### src/rtl/multicycle_alu.sv
// Registered RV32-style ALU with iterative unsigned MUL/DIVU/REMU.
// Start/Busy/Done handshake; result and Zero held until the next Done.
module multicycle_alu #(
    parameter int WIDTH = 32
) (
    input  logic             clk,
    input  logic             rst_n,
    input  logic             Start,
    input  logic [3:0]       ALUControl,
    input  logic [WIDTH-1:0] SrcA,
    input  logic [WIDTH-1:0] SrcB,
    output logic             Busy,
    output logic             Done,
    output logic [WIDTH-1:0] ALUResult,
    output logic             Zero
);

    localparam int CW = $clog2(WIDTH);

    localparam logic [3:0] OP_ADD  = 4'b0000;
    localparam logic [3:0] OP_SUB  = 4'b0001;
    localparam logic [3:0] OP_AND  = 4'b0010;
    localparam logic [3:0] OP_OR   = 4'b0011;
    localparam logic [3:0] OP_PASS = 4'b0100;
    localparam logic [3:0] OP_SLT  = 4'b0101;
    localparam logic [3:0] OP_XOR  = 4'b0110;
    localparam logic [3:0] OP_SLTU = 4'b0111;
    localparam logic [3:0] OP_MUL  = 4'b1000;
    localparam logic [3:0] OP_DIVU = 4'b1001;
    localparam logic [3:0] OP_REMU = 4'b1010;

    typedef enum logic [1:0] {
        S_IDLE,
        S_MUL,
        S_DIV
    } state_t;

    state_t           state_q;
    logic [CW-1:0]    cnt_q;
    logic             busy_q;
    logic             done_q;
    logic [WIDTH-1:0] res_q;
    logic             zero_q;
    logic             is_rem_q;
    // a_q: multiplicand (shifts left) or dividend/quotient (shifts left)
    logic [WIDTH-1:0] a_q;
    // b_q: multiplier (shifts right) or divisor (held)
    logic [WIDTH-1:0] b_q;
    // acc_q: product accumulator or partial remainder
    logic [WIDTH:0]   acc_q;

    logic [WIDTH-1:0] alu_d;
    logic [WIDTH:0]   prod_d;
    logic [WIDTH:0]   rsh_d;
    logic             ge_d;
    logic [WIDTH:0]   rem_d;
    logic [WIDTH-1:0] quo_d;
    logic             last_d;

    // Single-cycle operation result from the live operands
    always_comb begin
        alu_d = '0;
        case (ALUControl)
            OP_ADD:  alu_d = SrcA + SrcB;
            OP_SUB:  alu_d = SrcA - SrcB;
            OP_AND:  alu_d = SrcA & SrcB;
            OP_OR:   alu_d = SrcA | SrcB;
            OP_XOR:  alu_d = SrcA ^ SrcB;
            OP_PASS: alu_d = SrcB;
            OP_SLT:  alu_d = {{(WIDTH-1){1'b0}}, $signed(SrcA) < $signed(SrcB)};
            OP_SLTU: alu_d = {{(WIDTH-1){1'b0}}, SrcA < SrcB};
            default: alu_d = '0;
        endcase
    end

    // One shift-add step and one restoring-division step
    always_comb begin
        prod_d = acc_q + (b_q[0] ? {1'b0, a_q} : '0);
        rsh_d  = {acc_q[WIDTH-1:0], a_q[WIDTH-1]};
        ge_d   = rsh_d >= {1'b0, b_q};
        rem_d  = ge_d ? (rsh_d - {1'b0, b_q}) : rsh_d;
        quo_d  = {a_q[WIDTH-2:0], ge_d};
        last_d = cnt_q == CW'(WIDTH - 1);
    end

    // Control FSM, iteration datapath and registered outputs
    always_ff @(posedge clk or negedge rst_n) begin
        if (!rst_n) begin
            state_q  <= S_IDLE;
            cnt_q    <= '0;
            busy_q   <= 1'b0;
            done_q   <= 1'b0;
            res_q    <= '0;
            zero_q   <= 1'b1;
            is_rem_q <= 1'b0;
            a_q      <= '0;
            b_q      <= '0;
            acc_q    <= '0;
        end else begin
            done_q <= 1'b0;
            case (state_q)
                S_IDLE: begin
                    if (Start) begin
                        if (ALUControl == OP_MUL ||
                            ALUControl == OP_DIVU ||
                            ALUControl == OP_REMU) begin
                            a_q      <= SrcA;
                            b_q      <= SrcB;
                            acc_q    <= '0;
                            cnt_q    <= '0;
                            is_rem_q <= ALUControl == OP_REMU;
                            busy_q   <= 1'b1;
                            state_q  <= (ALUControl == OP_MUL) ? S_MUL : S_DIV;
                        end else begin
                            res_q  <= alu_d;
                            zero_q <= alu_d == '0;
                            done_q <= 1'b1;
                        end
                    end
                end
                S_MUL: begin
                    acc_q <= prod_d;
                    a_q   <= a_q << 1;
                    b_q   <= b_q >> 1;
                    cnt_q <= cnt_q + CW'(1);
                    if (last_d) begin
                        res_q   <= prod_d[WIDTH-1:0];
                        zero_q  <= prod_d[WIDTH-1:0] == '0;
                        done_q  <= 1'b1;
                        busy_q  <= 1'b0;
                        state_q <= S_IDLE;
                    end
                end
                S_DIV: begin
                    acc_q <= rem_d;
                    a_q   <= quo_d;
                    cnt_q <= cnt_q + CW'(1);
                    if (last_d) begin
                        res_q   <= is_rem_q ? rem_d[WIDTH-1:0] : quo_d;
                        zero_q  <= (is_rem_q ? rem_d[WIDTH-1:0] : quo_d) == '0;
                        done_q  <= 1'b1;
                        busy_q  <= 1'b0;
                        state_q <= S_IDLE;
                    end
                end
                default: begin
                    busy_q  <= 1'b0;
                    state_q <= S_IDLE;
                end
            endcase
        end
    end

    assign Busy      = busy_q;
    assign Done      = done_q;
    assign ALUResult = res_q;
    assign Zero      = zero_q;

endmodule
### config.mk
export PLATFORM = asap7
export DESIGN_NAME = multicycle_alu
export DESIGN_NICKNAME = d
export VERILOG_FILES = /design/src/rtl/multicycle_alu.sv
export SDC_FILE = /design/constraint.sdc
export NUM_CORES = 1
export LEC_CHECK = 0
export ABC_AREA = 0
export ABC_CLOCK_PERIOD_IN_PS = 780
export BUFFER_PORTS_ARGS = -buffer_cell BUFx3_ASAP7_75t_R
export CAP_MARGIN = 30
export CORE_MARGIN = 1
export CORE_UTILIZATION = 35
export CORNER = TC
export CTS_CLUSTER_SIZE = 8
export DETAILED_ROUTE_END_ITERATION = 16
export PLACE_DENSITY = 0.5
export SLEW_MARGIN = 20
export SYNTH_ARGS = -nofsm -noshare
export SYNTH_HDL_FRONTEND = slang
export SYNTH_SLANG_ARGS = --single-unit
### constraint.sdc
# times in ps, capacitances in fF
create_clock -name clk -period 780 [get_ports clk]
set_input_delay 78 -clock clk [delete_from_list [all_inputs] [get_ports clk]]
set_output_delay 78 -clock clk [all_outputs]
set_load 1 [all_outputs]
# ---- Yosys cells after proc, flatten, opt, wreduce, memory -nomap -nowiden
# Index checks and enable logic that the tools add are counted.
dict set report classes {
  n_addsub 5
  order_cmp 3
  n_mux 39
  eq_ne 19
  n_bitwise 3
  reduce_logical 17
}
# op n
set op_table {}
lappend op_table {{32-bit 2-to-1 mux} 10}
lappend op_table {{32-bit one-hot mux with 8 select lines} 1}
lappend op_table {{32-bit one-hot mux with 3 select lines} 2}
lappend op_table {{33-bit 2-to-1 mux} 3}
lappend op_table {{33-bit one-hot mux with 3 select lines} 1}
lappend op_table {{32-bit logical NOT} 3}
lappend op_table {{32-bit < comparator} 2}
lappend op_table {{32-bit one-hot mux with 2 select lines} 1}
lappend op_table {{33-bit by 32-bit adder with 33-bit output} 1}
lappend op_table {{33-bit by 32-bit >= comparator with 1-bit output} 1}
lappend op_table {{33-bit by 32-bit subtractor with 33-bit output} 1}
lappend op_table {{32-bit adder} 1}
lappend op_table {{32-bit bitwise AND} 1}
lappend op_table {{32-bit bitwise OR} 1}
lappend op_table {{32-bit subtractor} 1}
lappend op_table {{32-bit XOR} 1}
lappend op_table {{4-bit by 3-bit equality test with 1-bit output, second input constant} 4}
lappend op_table {{3-bit AND reduction} 5}
lappend op_table {{4-bit equality test, second input constant} 3}
lappend op_table {{1-bit 2-to-1 mux} 10}
lappend op_table {{5-bit 2-to-1 mux} 2}
lappend op_table {{2-bit != test, second input constant} 5}
lappend op_table {{5-bit one-hot mux with 2 select lines} 1}
lappend op_table {{4-bit by 2-bit equality test with 1-bit output, second input constant} 2}
lappend op_table {{other kinds (17)} 23}
dict set report totals {
  out_inout_bits 35
  inputBits 71
  word_cells 96
  register_bits 140
}

# ---- Depth between registers and ports, before layout
# Gate-level depths: netlist (run 1).
dict set report depth {
  ltp_word 6
  mapped_depth 23
  depth_no_buf 16
}

# ---- Least setup slack after synthesis (run 1)
# OpenSTA, ideal clock, no wires.
dict set report synth_timing {
  kind {register to register}
  from {reg b_q[0]}
  to {reg zero_q, in the netlist Zero}
  period_less_slack_ps 757.9
  t_required_ps 761.0
  setup_time_ps 19.0
  arrival_time_ps 738.9
  stages_incl_launch_ff 24
  path_buffers 8
  path_slack_ps 22.1
  path_cell_list {DFFASRHQNx1 > BUFx3 > BUFx3 > BUFx3 > BUFx3 > BUFx3 > BUFx2 > BUFx2 > BUFx2 > NOR2x1 > FAx1 > OA21x2 > OR3x1 > AO33x2 > AO211x2 > OA211x2 > OA21x2 > OA21x2 > OAI22x1 > XNOR2x2 > AND3x1 > AND5x1 > AO21x1 > OA31x2}
}
dict set report synth_via {
  elab_chain_cells 6
  word_cells_on_any_way 11
  classes_between {add/sub (2); order compare (1); mux (6); reduce/logical (2)}
}
# element line_no
set synth_rtl {}
lappend synth_rtl {{start, declared} 48} ;# logic [WIDTH-1:0] b_q;
lappend synth_rtl {{start signal, assigned} 108} ;# b_q <= SrcB;
lappend synth_rtl {{start signal, assigned} 124} ;# b_q <= b_q >> 1;
lappend synth_rtl {{33-bit by 32-bit subtractor with 33-bit output / 33-bit by 32-bit >= comparator with 1-bit output (equally long branches)} {81, 80}}
lappend synth_rtl {{33-bit 2-to-1 mux} 81} ;# rem_d = ge_d ? (rsh_d - {1'b0, b_q}) : rsh_d;
lappend synth_rtl {{32-bit 2-to-1 mux} 140} ;# zero_q <= (is_rem_q ? rem_d[WIDTH-1:0] : quo_d) == '0;
lappend synth_rtl {{32-bit logical NOT} 140}
lappend synth_rtl {{1-bit 2-to-1 mux} 138} ;# if (last_d) begin
lappend synth_rtl {{1-bit one-hot mux with 3 select lines (*)} 101} ;# case (state_q)
lappend synth_rtl {{end signal, assigned} 94} ;# zero_q <= 1'b1;
lappend synth_rtl {{end signal, assigned} 116} ;# zero_q <= alu_d == '0;
lappend synth_rtl {{end signal, assigned} 140}
lappend synth_rtl {{end, declared} 43} ;# logic zero_q;
# Mark *: on every way between the ends. The rest lies on a longest branch, timed or not. The select of a mux whose other input is x is not followed.
# A chain may end at the register's enable or synchronous reset.

# ---- Worst setup path after layout (run 1)
dict set report layout_timing {
  from {reg acc_q[15]}
  to {reg zero_q, in the netlist Zero}
}
dict set report layout_via {
  elab_chain_cells 6
  word_cells_on_any_way 10
  classes_between {add/sub (2); order compare (1); mux (5); reduce/logical (2)}
}
# element line_no
set layout_rtl {}
lappend layout_rtl {{start, declared} 50} ;# logic [WIDTH:0] acc_q;
lappend layout_rtl {{start signal, assigned} 122} ;# acc_q <= prod_d;
lappend layout_rtl {{start signal, assigned} 135} ;# acc_q <= rem_d;
lappend layout_rtl {{33-bit by 32-bit subtractor with 33-bit output / 33-bit by 32-bit >= comparator with 1-bit output (equally long branches)} {81, 80}}
lappend layout_rtl {{33-bit 2-to-1 mux} 81}
lappend layout_rtl {{32-bit 2-to-1 mux} 140}
lappend layout_rtl {{32-bit logical NOT} 140}
lappend layout_rtl {{1-bit 2-to-1 mux} 138}
lappend layout_rtl {{1-bit one-hot mux with 3 select lines (*)} 101}
# Marked as above.

==> results of run 1 <==
## cell type report
| type | count | share of cell area [%] |
|---|---|---|
| sequential | 139 | 15.6 |
| timing repair buffer | 142 | 4.02 |
| clock inverter | 10 | 0.414 |
| clock buffer | 22 | 1.81 |
| tap | 278 | 2.40 |
| multi-input combinational | 2100 | 71.2 |
| tie | 139 | 1.80 |
| inverter | 210 | 2.73 |
## flip-flops by register name, summed over array words and instances (netlist names)
signal     count
Busy           1
cnt_q          5
Done           1
state_q        2
is_rem_q       1
a_q           32
b_q           32
acc_q         32
Zero           1
ALUResult     32
## per-stage QoR
stage	util, %	setup slack [ps]
3_3_place_gp	36.4	116
5_1_grt	37.3	73.7
6_report	37.3	83.4
4_1_cts	37.2	97.0
3_5_place_dp	36.4	104
2_1_floorplan	-	22.1
## cell families (layout without fill, tap and decap cells)
family | after synthesis | in the layout | synth area share, %
flip-flops | 139 | 139 | 16.4
buffers and inverters | 448 | 384 | 8.67
AND/OR/NAND/NOR | 895 | 895 | 25.8
XOR/XNOR | 225 | 225 | 11.3
AO/OA/AOI/OAI | 865 | 865 | 33.1
other | 1 | 139 | 0.0136
adder cells (fa/ha/maj) | 115 | 115 | 4.79
## report_power, final
group          internal [mW]  total, mW  switching, mW
logic                   1.21       2.43           1.22
registers              0.368      0.598          0.230
clock network          0.171      0.282          0.111
total                   1.75       3.31           1.56
## path summary, 6_finish.rpt
| kind | depth (start not counted) | slack [ps] | endpoint |
|---|---|---|---|
| worst max-delay path | 14 | 83 | Zero |
| min in group clk | 2 | 29 | b_q[31] |
| max in group asynchronous | 3 | 599 | ALUResult[30] |
| worst min register to register | 1 | 57 | ALUResult[5] |
| worst max register to register | 14 | 83 | Zero |
| worst min-delay path | 1 | 6 | ALUResult[5] |
## routing by layer
layer | vias to the layer above | track usage [%] | share of wire, %
M1 | 9694 | - | -
M5 | 0 | 1.75 | 1.8
M6 | 0 | 0 | 0
M3 | 1718 | 23.8 | 50
M2 | 15901 | 28.4 | 41
M4 | 134 | 1.81 | 7.9
M7 | - | 0 | 0
## worst max-delay path: stages, from the launching register on
cell and delay [ps]:
DFFASRHQNx1 109, INVx1 56, AO22x1 40, AND2x2 27, AOI221x1 15, OA21x2 32, OR2x2 55, NAND2x2 53
BUFx6f 35, AND3x1 42, OA31x2 33, AND5x2 41, AND4x1 32, AND5x1 44, OA31x2 28
## synthesized netlist by cell type, drive strengths merged, types with 108 or more instances
cell type / instances / share of area, %
AND2: 186 / 5.1
AO21: 156 / 4.2
AOI21: 125 / 4.5
BUF: 238 / 5.8
DFFASRHQN: 139 / 16
INV: 210 / 2.9
MAJ: 111 / 4.5
NAND2: 156 / 4.3
NOR2: 126 / 3.4
OA21: 108 / 3.4
OA211: 132 / 4.8
XNOR2: 180 / 9.0
==> qor.tcl, run 1 <==
set qor(synth_flop_cell) {DFFASRHQNx1}
set qor(ff_latch_area_um2) 52.7
set qor(layout_commonest_cell) {INVx1}
set qor(dr.pass1.iters) 4
set qor(route.vias.total) 27447
set qor(crit_path_start) {acc_q[15]}
set qor(input_output_buffers) 105
set qor(clock_latency_ps) 89
set qor(timing.setup.tns_ps) 0
set qor(timing.final.setup_violations) 0
set qor(timing.setup.critical_path_class) {flop to flop}
set qor(worstReg2RegStart) {acc_q[15]}
set qor(ys_seq_elements) 139
set qor(drcViolationCount) 0
set qor(timing.final.max_slew_violations) 0
set qor(finalHoldWorstSlack_ps) 6.10
set qor(ys_types) 50
set qor(powerDensity_mw_per_mm2) 9800
set qor(unrepaired_setup_endpoints_after_global_routing) {no}
set qor(leak_pwr_nw) 250
set qor(endpoint_kind) {flop}
set qor(dp_hpwl_um) 8020
set qor(fin_worst_skew_ps) 17.7
set qor(clock-sinks) 139
set qor(cp.required_ps) 844
set qor(wl_um) 10400
set qor(async_reset_ff_share_pct) 100
set qor(final.min_clock_period_ps) 697
set qor(wl_m2_um) 4210
set qor(final_cell_mix) {208 x INVx1, 186 x AND2x2, 173 x XNOR2x2}
set qor(n_antenna_cell) 0
set qor(syn2layout_area_growth_pct) 5.17
set qor(routedWlPerCell_um) 3.41
set qor(synth_area_per_cell_um2) 0.120
set qor(die_footprint_mm2) 0.00104
set qor(synth_warnings) 1
set qor(grt_util_all_layers_pct) 11.5
set qor(timing_worst_slew_pin_value_ps) 204
set qor(finish.net_count) 2824
set qor(finish.instance_area_um2) 338
set qor(clockRootBuffer) {BUFx8}
set qor(timing.critical_path.from_type) {flop}
set qor(clock_tree.htree_level_count) 4
set qor(cell_count_after_synthesis) 2688
set qor(grt_pass1_vias) 23477
set qor(ant_nets) 0
set qor(gp_congestion) 0.622
set qor(fillerInstances) 4549
set qor(route.m4.wl_um) 819
set qor(status) {finished clean}
set qor(grt_pass1_wl_um) 14700
set qor(hold_viol_final) 0
set qor(ctsResizeCount) 0
set qor(synthesis.area_um2) 321
set qor(chipWidth_um) 32.3
set qor(maxClockFrequency_ghz) 1.44
set qor(holdBufCountCts) 0
set qor(io_pins) 106
set qor(cts_tree) {built}
set qor(drive_gt1_share_pct) 40.7
set qor(placed_cells_incl_taps) 3006
set qor(power.ir.vdd_worst_mv) 3.07
set qor(clock_tree.buffer_depth) 2
set qor(slew-limit-headroom_pct) 36.3
set qor(hold_path_class) {primary input to asynchronous set/reset pin}
set qor(vias_per_cell) 9.03
set qor(route.m3.wl_um) 5160
set qor(initial_utilization_pct) 35.5
set qor(cts_inserted_buffers) 17
set qor(drv_cap) 0
set qor(critPathArrivalTime_ps) 761
set qor(detailedRoute.firstIterationViolations) 865
set qor(area_of_the_core_region_um2) 906
set qor(p_total_mw) 3.31
set qor(cts_setup_buffers) 0
set qor(placement_stage_cell_area_um2) 330
set qor(area_of_the_multi_input_gates_um2) 241
set qor(path_max_fanout) 26
set qor(final_non_filler_cells) 3040
set qor(final_min_period_over_clock_period_pct) 89.3
set qor(yosysSeqAreaShare_pct) 16.4
set qor(clk_pin_slew_ps) 16
set qor(grt_remaining_overflow) 0
set qor(die_y_um) 32.3
set qor(grt_max_degree) 109
set qor(core.rowCount) 111
Power figures use the tool's default switching activity.
==> run 2: changes to the inputs <==
- CTS_BUF_LIST: default -> BUFx4_ASAP7_75t_R BUFx8_ASAP7_75t_R
- REMOVE_ABC_BUFFERS: default -> 1
==> run 2 against run 1 <==
Effect of this change: first-iteration DRC count decreased by 2.0%; register-to-register slack got worse by 29 ps; die area unchanged; utilization decreased by 0.46 points; combinational power about the same; non-clock buffer count decreased by 2; setup slack got worse by 29 ps; sequential share of layout area increased by 0.20 points; total power decreased by 3.3%; via count increased by 0.52%; critical path type unchanged; critical endpoint unchanged; highest routed layer unchanged.
==> qor.tcl, run 2 (same netlist as run 1, synthesis figures left out) <==
set qor(status) {finished clean} ;# unchanged
set qor(drcViolationCount) 0 ;# unchanged
set qor(holdBufCountCts) 0 ;# unchanged
set qor(grt_util_all_layers_pct) 11.8 ;# was 11.5%
set qor(cts_inserted_buffers) 17 ;# unchanged
set qor(dr.pass1.iters) 7 ;# was 4
set qor(drive_gt1_share_pct) 40.6 ;# was 40.7%
set qor(worst_r2r_endpoint) {Zero} ;# unchanged
set qor(clock_latency_ps) 74 ;# was 89 ps
set qor(power.ir.vdd_worst_mv) 2.48 ;# was 3.07 mV
set qor(hold_path_class) {primary input to asynchronous set/reset pin} ;# unchanged
set qor(depth_of_the_worst_register_to_register_path) 15 ;# was 14
set qor(slew-limit-headroom_pct) 23.6 ;# was 36.3%
set qor(fillerInstances) 4613 ;# was 4549
set qor(hold_viol_final) 0 ;# unchanged
set qor(cpPeakStageDelay_ps) 71 ;# was 109 ps
set qor(leak_pwr_nw) 244 ;# was 250 nW
set qor(powerDensity_mw_per_mm2) 9600 ;# was 9800 mW/mm2
set qor(path_max_fanout) 76 ;# was 26
set qor(syn2layout_area_growth_pct) 3.86 ;# was 5.17%
set qor(timing.final.max_slew_violations) 0 ;# unchanged
set qor(clock-sinks) 139 ;# unchanged
set qor(worstReg2RegStart) {b_q[0]} ;# was acc_q[15]
set qor(input_output_buffers) 105 ;# unchanged
set qor(grt_pass1_wl_um) 15000 ;# was 14700 um
set qor(timing.setup.critical_path_class) {flop to flop} ;# unchanged
set qor(initial_utilization_pct) 35.5 ;# unchanged
set qor(postLayoutCoreUtil_pct) 36.8 ;# was 37.3%
set qor(die_footprint_mm2) 0.00104 ;# unchanged
set qor(grt_pass1_vias) 23418 ;# was 23477
set qor(routedWlPerCell_um) 3.47 ;# was 3.41 um
set qor(route.m4.wl_um) 955 ;# was 819 um
set qor(clock_tree.htree_level_count) 4 ;# unchanged
set qor(vias_per_cell) 9.09 ;# was 9.03
set qor(crit_path_start) {b_q[0]} ;# was acc_q[15]
set qor(critical_path.cell_chain) {BUFx10 > BUFx24 > XNOR2x2 > AND4x1 > AND4x1 > AOI211x1 > OA21x2 > NAND2x2 > BUFx6f > OA21x2 > OA211x2 > AND5x1 > AND4x1 > AND5x1 > OA31x2} ;# was INVx1 > AO22x1 > AND2x2 > AOI221x1 > OA21x2 > OR2x2 > NAND2x2 > BUFx6f > AND3x1 > OA31x2 > AND5x2 > AND4x1 > AND5x1 > OA31x2
set qor(placement_stage_cell_area_um2) 329 ;# was 330 um2
set qor(grt_max_degree) 109 ;# unchanged
set qor(wl_m2_um) 4230 ;# was 4210 um
set qor(ctsResizeCount) 0 ;# unchanged
set qor(n_antenna_cell) 0 ;# unchanged
set qor(finish.instance_area_um2) 334 ;# was 338 um2
set qor(cp.required_ps) 831 ;# was 844 ps
set qor(clock_tree.buffer_depth) 2 ;# unchanged
set qor(reg2reg_setup_slack_ps) 55 ;# was 83 ps
set qor(final_cell_mix) {207 x INVx1, 186 x AND2x2, 173 x XNOR2x2} ;# was 208 x INVx1, 186 x AND2x2, 173 x XNOR2x2
set qor(fin_worst_skew_ps) 9.26 ;# was 17.7 ps
set qor(critPathArrivalTime_ps) 777 ;# was 761 ps
set qor(clk_pin_slew_ps) 18 ;# was 16 ps
set qor(maxClockFrequency_ghz) 1.38 ;# was 1.44 GHz
set qor(die_y_um) 32.3 ;# unchanged
set qor(drv_cap) 0 ;# unchanged
set qor(route.m3.wl_um) 5170 ;# was 5160 um
set qor(core.rowCount) 111 ;# unchanged
set qor(detailedRoute.firstIterationViolations) 848 ;# was 865
set qor(worst_slack_ps) 54.8 ;# was 83.4 ps
set qor(chipWidth_um) 32.3 ;# unchanged
set qor(dp_hpwl_um) 8100 ;# was 8020 um
set qor(layout_commonest_cell) {INVx1} ;# unchanged
set qor(critical_path.slowest_cell) {NAND2x2} ;# was DFFASRHQNx1
set qor(clockRootBuffer) {BUFx8} ;# unchanged
set qor(timing_worst_slew_pin_value_ps) 245 ;# was 204 ps
set qor(finish.net_count) 2822 ;# was 2824
set qor(finalHoldWorstSlack_ps) 16.3 ;# was 6.10 ps
set qor(cts_tree) {built} ;# unchanged
set qor(unrepaired_setup_endpoints_after_global_routing) {no} ;# unchanged
set qor(path_common_cell) {AND4x1} ;# was OA31x2
set qor(final.min_clock_period_ps) 725 ;# was 697 ps
set qor(io_pins) 106 ;# unchanged
set qor(timing.critical_path.from_type) {flop} ;# unchanged
set qor(cts_setup_buffers) 0 ;# unchanged
set qor(final_min_period_over_clock_period_pct) 93.0 ;# was 89.3%
set qor(timing.final.setup_violations) 0 ;# unchanged
set qor(gp_congestion) 0.649 ;# was 0.622
set qor(area_of_the_core_region_um2) 906 ;# unchanged
set qor(grt_remaining_overflow) 0 ;# unchanged
set qor(ant_nets) 0 ;# unchanged
set qor(route.vias.total) 27590 ;# was 27447
set qor(endpoint_kind) {flop} ;# unchanged
set qor(ff_latch_area_um2) 52.7 ;# unchanged
set qor(area_of_the_multi_input_gates_um2) 241 ;# unchanged
set qor(place_worst_setup_slack_ps) 87.7 ;# was 104 ps
set qor(wl_um) 10500 ;# was 10400 um
-- run 2: cell count changes in the layout (fill, tap and decap cells not counted), sizes merged --
cell and change:
BUF -4, CKINVDC -2
-- run 2: how the worst max path moves through the flow --
stage,depth (start not counted),endpoint
6_report,15,Zero
5_1_grt,13,Zero
4_1_cts,13,Zero
3_5_place_dp,13,Zero
3_3_place_gp,13,Zero
2_1_floorplan,8,ALUResult[12]
-- run 2: through the flow --
stage	std cells	total power [mW]	setup TNS, ps
2_1_floorplan	2588	2.57	-16105
3_3_place_gp	3005	3.00	0
3_5_place_dp	3005	3.00	0
4_1_cts	3033	3.18	0
5_1_grt	3034	3.31	0
6_report	3034	3.20	0
-- run 2: layer usage --
| metal | share of wire (%) | GRT usage [%] |
|---|---|---|
| M7 | 0 | 0 |
| M6 | 0 | 0 |
| M5 | 1.6 | 1.67 |
| M4 | 9.1 | 2.61 |
| M3 | 49 | 24.2 |
| M2 | 40 | 28.7 |
-- run 2: worst max-delay path, delay by kind of cell (launching register included) --
kind | cells | cell delay (ps)
AOI/OAI and AO/OA | 5 | 159
buffers and inverters | 3 | 124
DFF | 1 | 65
and+or+nand+nor | 6 | 255
xor gates and xnor gates | 1 | 44
-- run 2: area by class of cell --
type                       count  area share (%)
clock inverter                 8           0.179
multi-input combinational   2100            72.1
sequential                   139            15.8
clock buffer                  20            1.00
tie                          139            1.82
timing repair buffer         140            3.88
inverter                     210            2.76
tap                          278            2.43
-- run 2: report_power, final --
| part | switching, mW | leakage (nW) | internal (mW) | total, mW |
|---|---|---|---|---|
| Clock | 0.0875 | 5.18 | 0.0860 | 0.174 |
| Combinational | 1.23 | 213 | 1.21 | 2.44 |
| Sequential | 0.227 | 25.1 | 0.368 | 0.595 |
==> run 3: changes to the inputs <==
- CELL_PAD_IN_SITES_DETAIL_PLACEMENT: default -> 0
- CELL_PAD_IN_SITES_GLOBAL_PLACEMENT: default -> 1
- PLACE_DENSITY: 0.5 -> 0.61
==> run 3 against run 2 <==
Effect of this change: setup slack improved by 48 ps; sequential share of layout area fell by 0.053 points; critical path type unchanged; maximum frequency rose by 7.0%; critical endpoint unchanged; global-route usage fell by 0.13 points.
==> qor.tcl, run 3 (same netlist as run 1, synthesis figures left out) <==
set qor(status) {finished clean} ;# unchanged
set qor(hold_viol_final) 0 ;# unchanged
set qor(worst-path-buf-inv) 1 ;# was 3
set qor(clockRootBuffer) {BUFx8} ;# unchanged
set qor(powerDensity_mw_per_mm2) 9590 ;# was 9600 mW/mm2
set qor(detailedRoute.firstIterationViolations) 827 ;# was 848
set qor(slew-limit-headroom_pct) 26.9 ;# was 23.6%
set qor(gp_congestion) 0.628 ;# was 0.649
set qor(route.m4.wl_um) 856 ;# was 955 um
set qor(die_footprint_mm2) 0.00104 ;# unchanged
set qor(worst_r2r_endpoint) {Zero} ;# unchanged
set qor(placement_stage_cell_area_um2) 330 ;# was 329 um2
set qor(wl_um) 10400 ;# was 10500 um
set qor(core.rowCount) 111 ;# unchanged
set qor(timing.critical_path.from_type) {flop} ;# unchanged
set qor(reg2reg_setup_slack_ps) 102 ;# was 55 ps
set qor(critical_path.slowest_cell) {DFFASRHQNx1} ;# was NAND2x2
set qor(final_non_filler_cells) 3042 ;# was 3034
set qor(cts_inserted_buffers) 17 ;# unchanged
set qor(unrepaired_setup_endpoints_after_global_routing) {no} ;# unchanged
set qor(grt_max_degree) 109 ;# unchanged
set qor(area_of_the_core_region_um2) 906 ;# unchanged
set qor(clock_tree.htree_level_count) 4 ;# unchanged
set qor(maxClockFrequency_ghz) 1.48 ;# was 1.38 GHz
set qor(leak_pwr_nw) 245 ;# was 244 nW
set qor(fin_worst_skew_ps) 7.94 ;# was 9.26 ps
set qor(critPathTopFamily) {simple AND/OR/NAND/NOR gates} ;# unchanged
set qor(cp.required_ps) 830 ;# was 831 ps
set qor(timing.setup.critical_path_class) {flop to flop} ;# unchanged
set qor(syn2layout_area_growth_pct) 4.21 ;# was 3.86%
set qor(holdBufCountCts) 0 ;# unchanged
set qor(grt_pass1_vias) 23425 ;# was 23418
set qor(finish.instance_area_um2) 335 ;# was 334 um2
set qor(power.ir.vdd_worst_mv) 2.49 ;# was 2.48 mV
set qor(grt_util_all_layers_pct) 11.7 ;# was 11.8%
set qor(worstReg2RegStart) {acc_q[10]} ;# was b_q[0]
set qor(final_min_period_over_clock_period_pct) 86.9 ;# was 93.0%
set qor(input_output_buffers) 105 ;# unchanged
set qor(path_max_fanout) 28 ;# was 76
set qor(route.m3.wl_um) 5170 ;# about the same
set qor(dr.pass1.iters) 7 ;# unchanged
set qor(timing_worst_slew_pin_value_ps) 234 ;# was 245 ps
set qor(hold_path_class) {primary input to asynchronous set/reset pin} ;# unchanged
set qor(finish.net_count) 2827 ;# was 2822
set qor(vias_per_cell) 9.03 ;# was 9.09
set qor(drive_gt1_share_pct) 40.8 ;# was 40.6%
set qor(io_pins) 106 ;# unchanged
set qor(place_worst_setup_slack_ps) 125 ;# was 87.7 ps
set qor(clk_pin_slew_ps) 19 ;# was 18 ps
set qor(clock_tree.buffer_depth) 2 ;# unchanged
set qor(p_total_mw) 3.21 ;# was 3.20 mW
set qor(timing.final.max_slew_violations) 0 ;# unchanged
set qor(final.min_clock_period_ps) 678 ;# was 725 ps
set qor(dp_hpwl_um) 8080 ;# was 8100 um
set qor(clock_latency_ps) 71 ;# was 74 ps
set qor(grt_most_used_layer) {M2} ;# unchanged
set qor(drv_cap) 0 ;# unchanged
set qor(ant_nets) 0 ;# unchanged
set qor(path_common_cell) {AND5x1} ;# was AND4x1
set qor(grt_remaining_overflow) 0 ;# unchanged
set qor(chipWidth_um) 32.3 ;# unchanged
set qor(layout_commonest_cell) {INVx1} ;# unchanged
set qor(placed_cells_incl_taps) 3009 ;# was 3005
set qor(worst_slack_ps) 102 ;# was 54.8 ps
set qor(timing.final.setup_violations) 0 ;# unchanged
set qor(grt.m3_usage_pct) 24.3 ;# was 24.2%
set qor(critical_path.cell_chain) {INVx1 > AO22x1 > AO32x1 > AOI221x1 > OA21x2 > OR2x2 > NAND2x2 > OA211x2 > AND5x1 > AND5x1 > AND4x1 > AND5x1 > OA31x2} ;# was BUFx10 > BUFx24 > XNOR2x2 > AND4x1 > AND4x1 > AOI211x1 > OA21x2 > NAND2x2 > BUFx6f > OA21x2 > OA211x2 > AND5x1 > AND4x1 > AND5x1 > OA31x2
set qor(groute.layer.m2.usage_pct) 28.1 ;# was 28.7%
set qor(die_y_um) 32.3 ;# unchanged
set qor(n_antenna_cell) 0 ;# unchanged
set qor(critPathArrivalTime_ps) 727 ;# was 777 ps
set qor(clock-sinks) 139 ;# unchanged
set qor(route.vias.total) 27476 ;# was 27590
set qor(ctsResizeCount) 0 ;# unchanged
set qor(endpoint_kind) {flop} ;# unchanged
set qor(drcViolationCount) 0 ;# unchanged
set qor(grt_pass1_wl_um) 14900 ;# was 15000 um
set qor(wl_m2_um) 4220 ;# was 4230 um
set qor(routedWlPerCell_um) 3.43 ;# was 3.47 um
set qor(final_cell_mix) {208 x INVx1, 186 x AND2x2, 173 x XNOR2x2} ;# was 207 x INVx1, 186 x AND2x2, 173 x XNOR2x2
set qor(cts_tree) {built} ;# unchanged
set qor(initial_utilization_pct) 35.5 ;# unchanged
set qor(finalHoldWorstSlack_ps) 10.7 ;# was 16.3 ps
set qor(cts_setup_buffers) 0 ;# unchanged
set qor(depth_of_the_worst_register_to_register_path) 13 ;# was 15
set qor(grt_use_m4_pct) 2.28 ;# was 2.61%
set qor(cpPeakStageDelay_ps) 109 ;# was 71 ps
-- run 3: cell types whose count changed in the layout (fill, tap and decap cells not counted) --
cell    change
BUFx3       +5
INVx3       +4
INVx2       -3
INVx4       -3
INVx5       +2
BUFx24      +1
BUFx6f      -1
BUFx8       +1
INVx1       +1
INVx6       +1
-- run 3: worst reg2reg max path: stages, from the launching register on --
cell         delay (ps)
DFFASRHQNx1         109
INVx1                60
AO22x1               42
AO32x1               42
AOI221x1             20
OA21x2               32
OR2x2                28
NAND2x2              63
OA211x2              65
AND5x1               41
AND5x1               47
AND4x1               36
AND5x1               43
OA31x2               28
-- run 3: worst max path at each step --
stage	slack, ps	end	depth (start not counted)	start
finish	102	Zero	13	acc_q[10]
global route	95	Zero	13	acc_q[10]
CTS	115	Zero	13	acc_q[10]
detailed placement	125	Zero	13	acc_q[10]
global placement	129	Zero	13	acc_q[10]
floorplan	-338	ALUResult[12]	8	state_q[1]
-- run 3: metal layers --
metal | share of wire (%) | vias up
M1 | - | 9697
M3 | 50 | 1755
M5 | 1.8 | 2
M6 | 0 | 2
M4 | 8.2 | 135
M2 | 40 | 15885
M7 | 0 | -
-- run 3: layout make-up --
type                    instances  area (um2)
clock buffers                  21        3.53
clock inverters                10       0.831
fillers                      4565         571
inverters                     210        9.21
multi-input cells            2100         241
flip-flops and latches        139        52.7
well taps                     278        8.11
tie cells                     139        6.08
repair buffers                145        13.7
-- run 3: report_power, final --
part           internal (mW)  switching [mW]  leakage [nW]
Combinational           1.21            1.22           214
Clock                 0.0924          0.0911          5.72
Sequential             0.367           0.232          25.1
Total                   1.67            1.54           245
-- run 3: metrics by stage --
step | TNS (ps) | utilization [%]
final | 0 | 37.0
after global routing | 0 | 37.0
after CTS | 0 | 36.9
after detailed placement | 0 | 36.4
after global placement | 0 | 36.4
after floorplan | -16105 | -
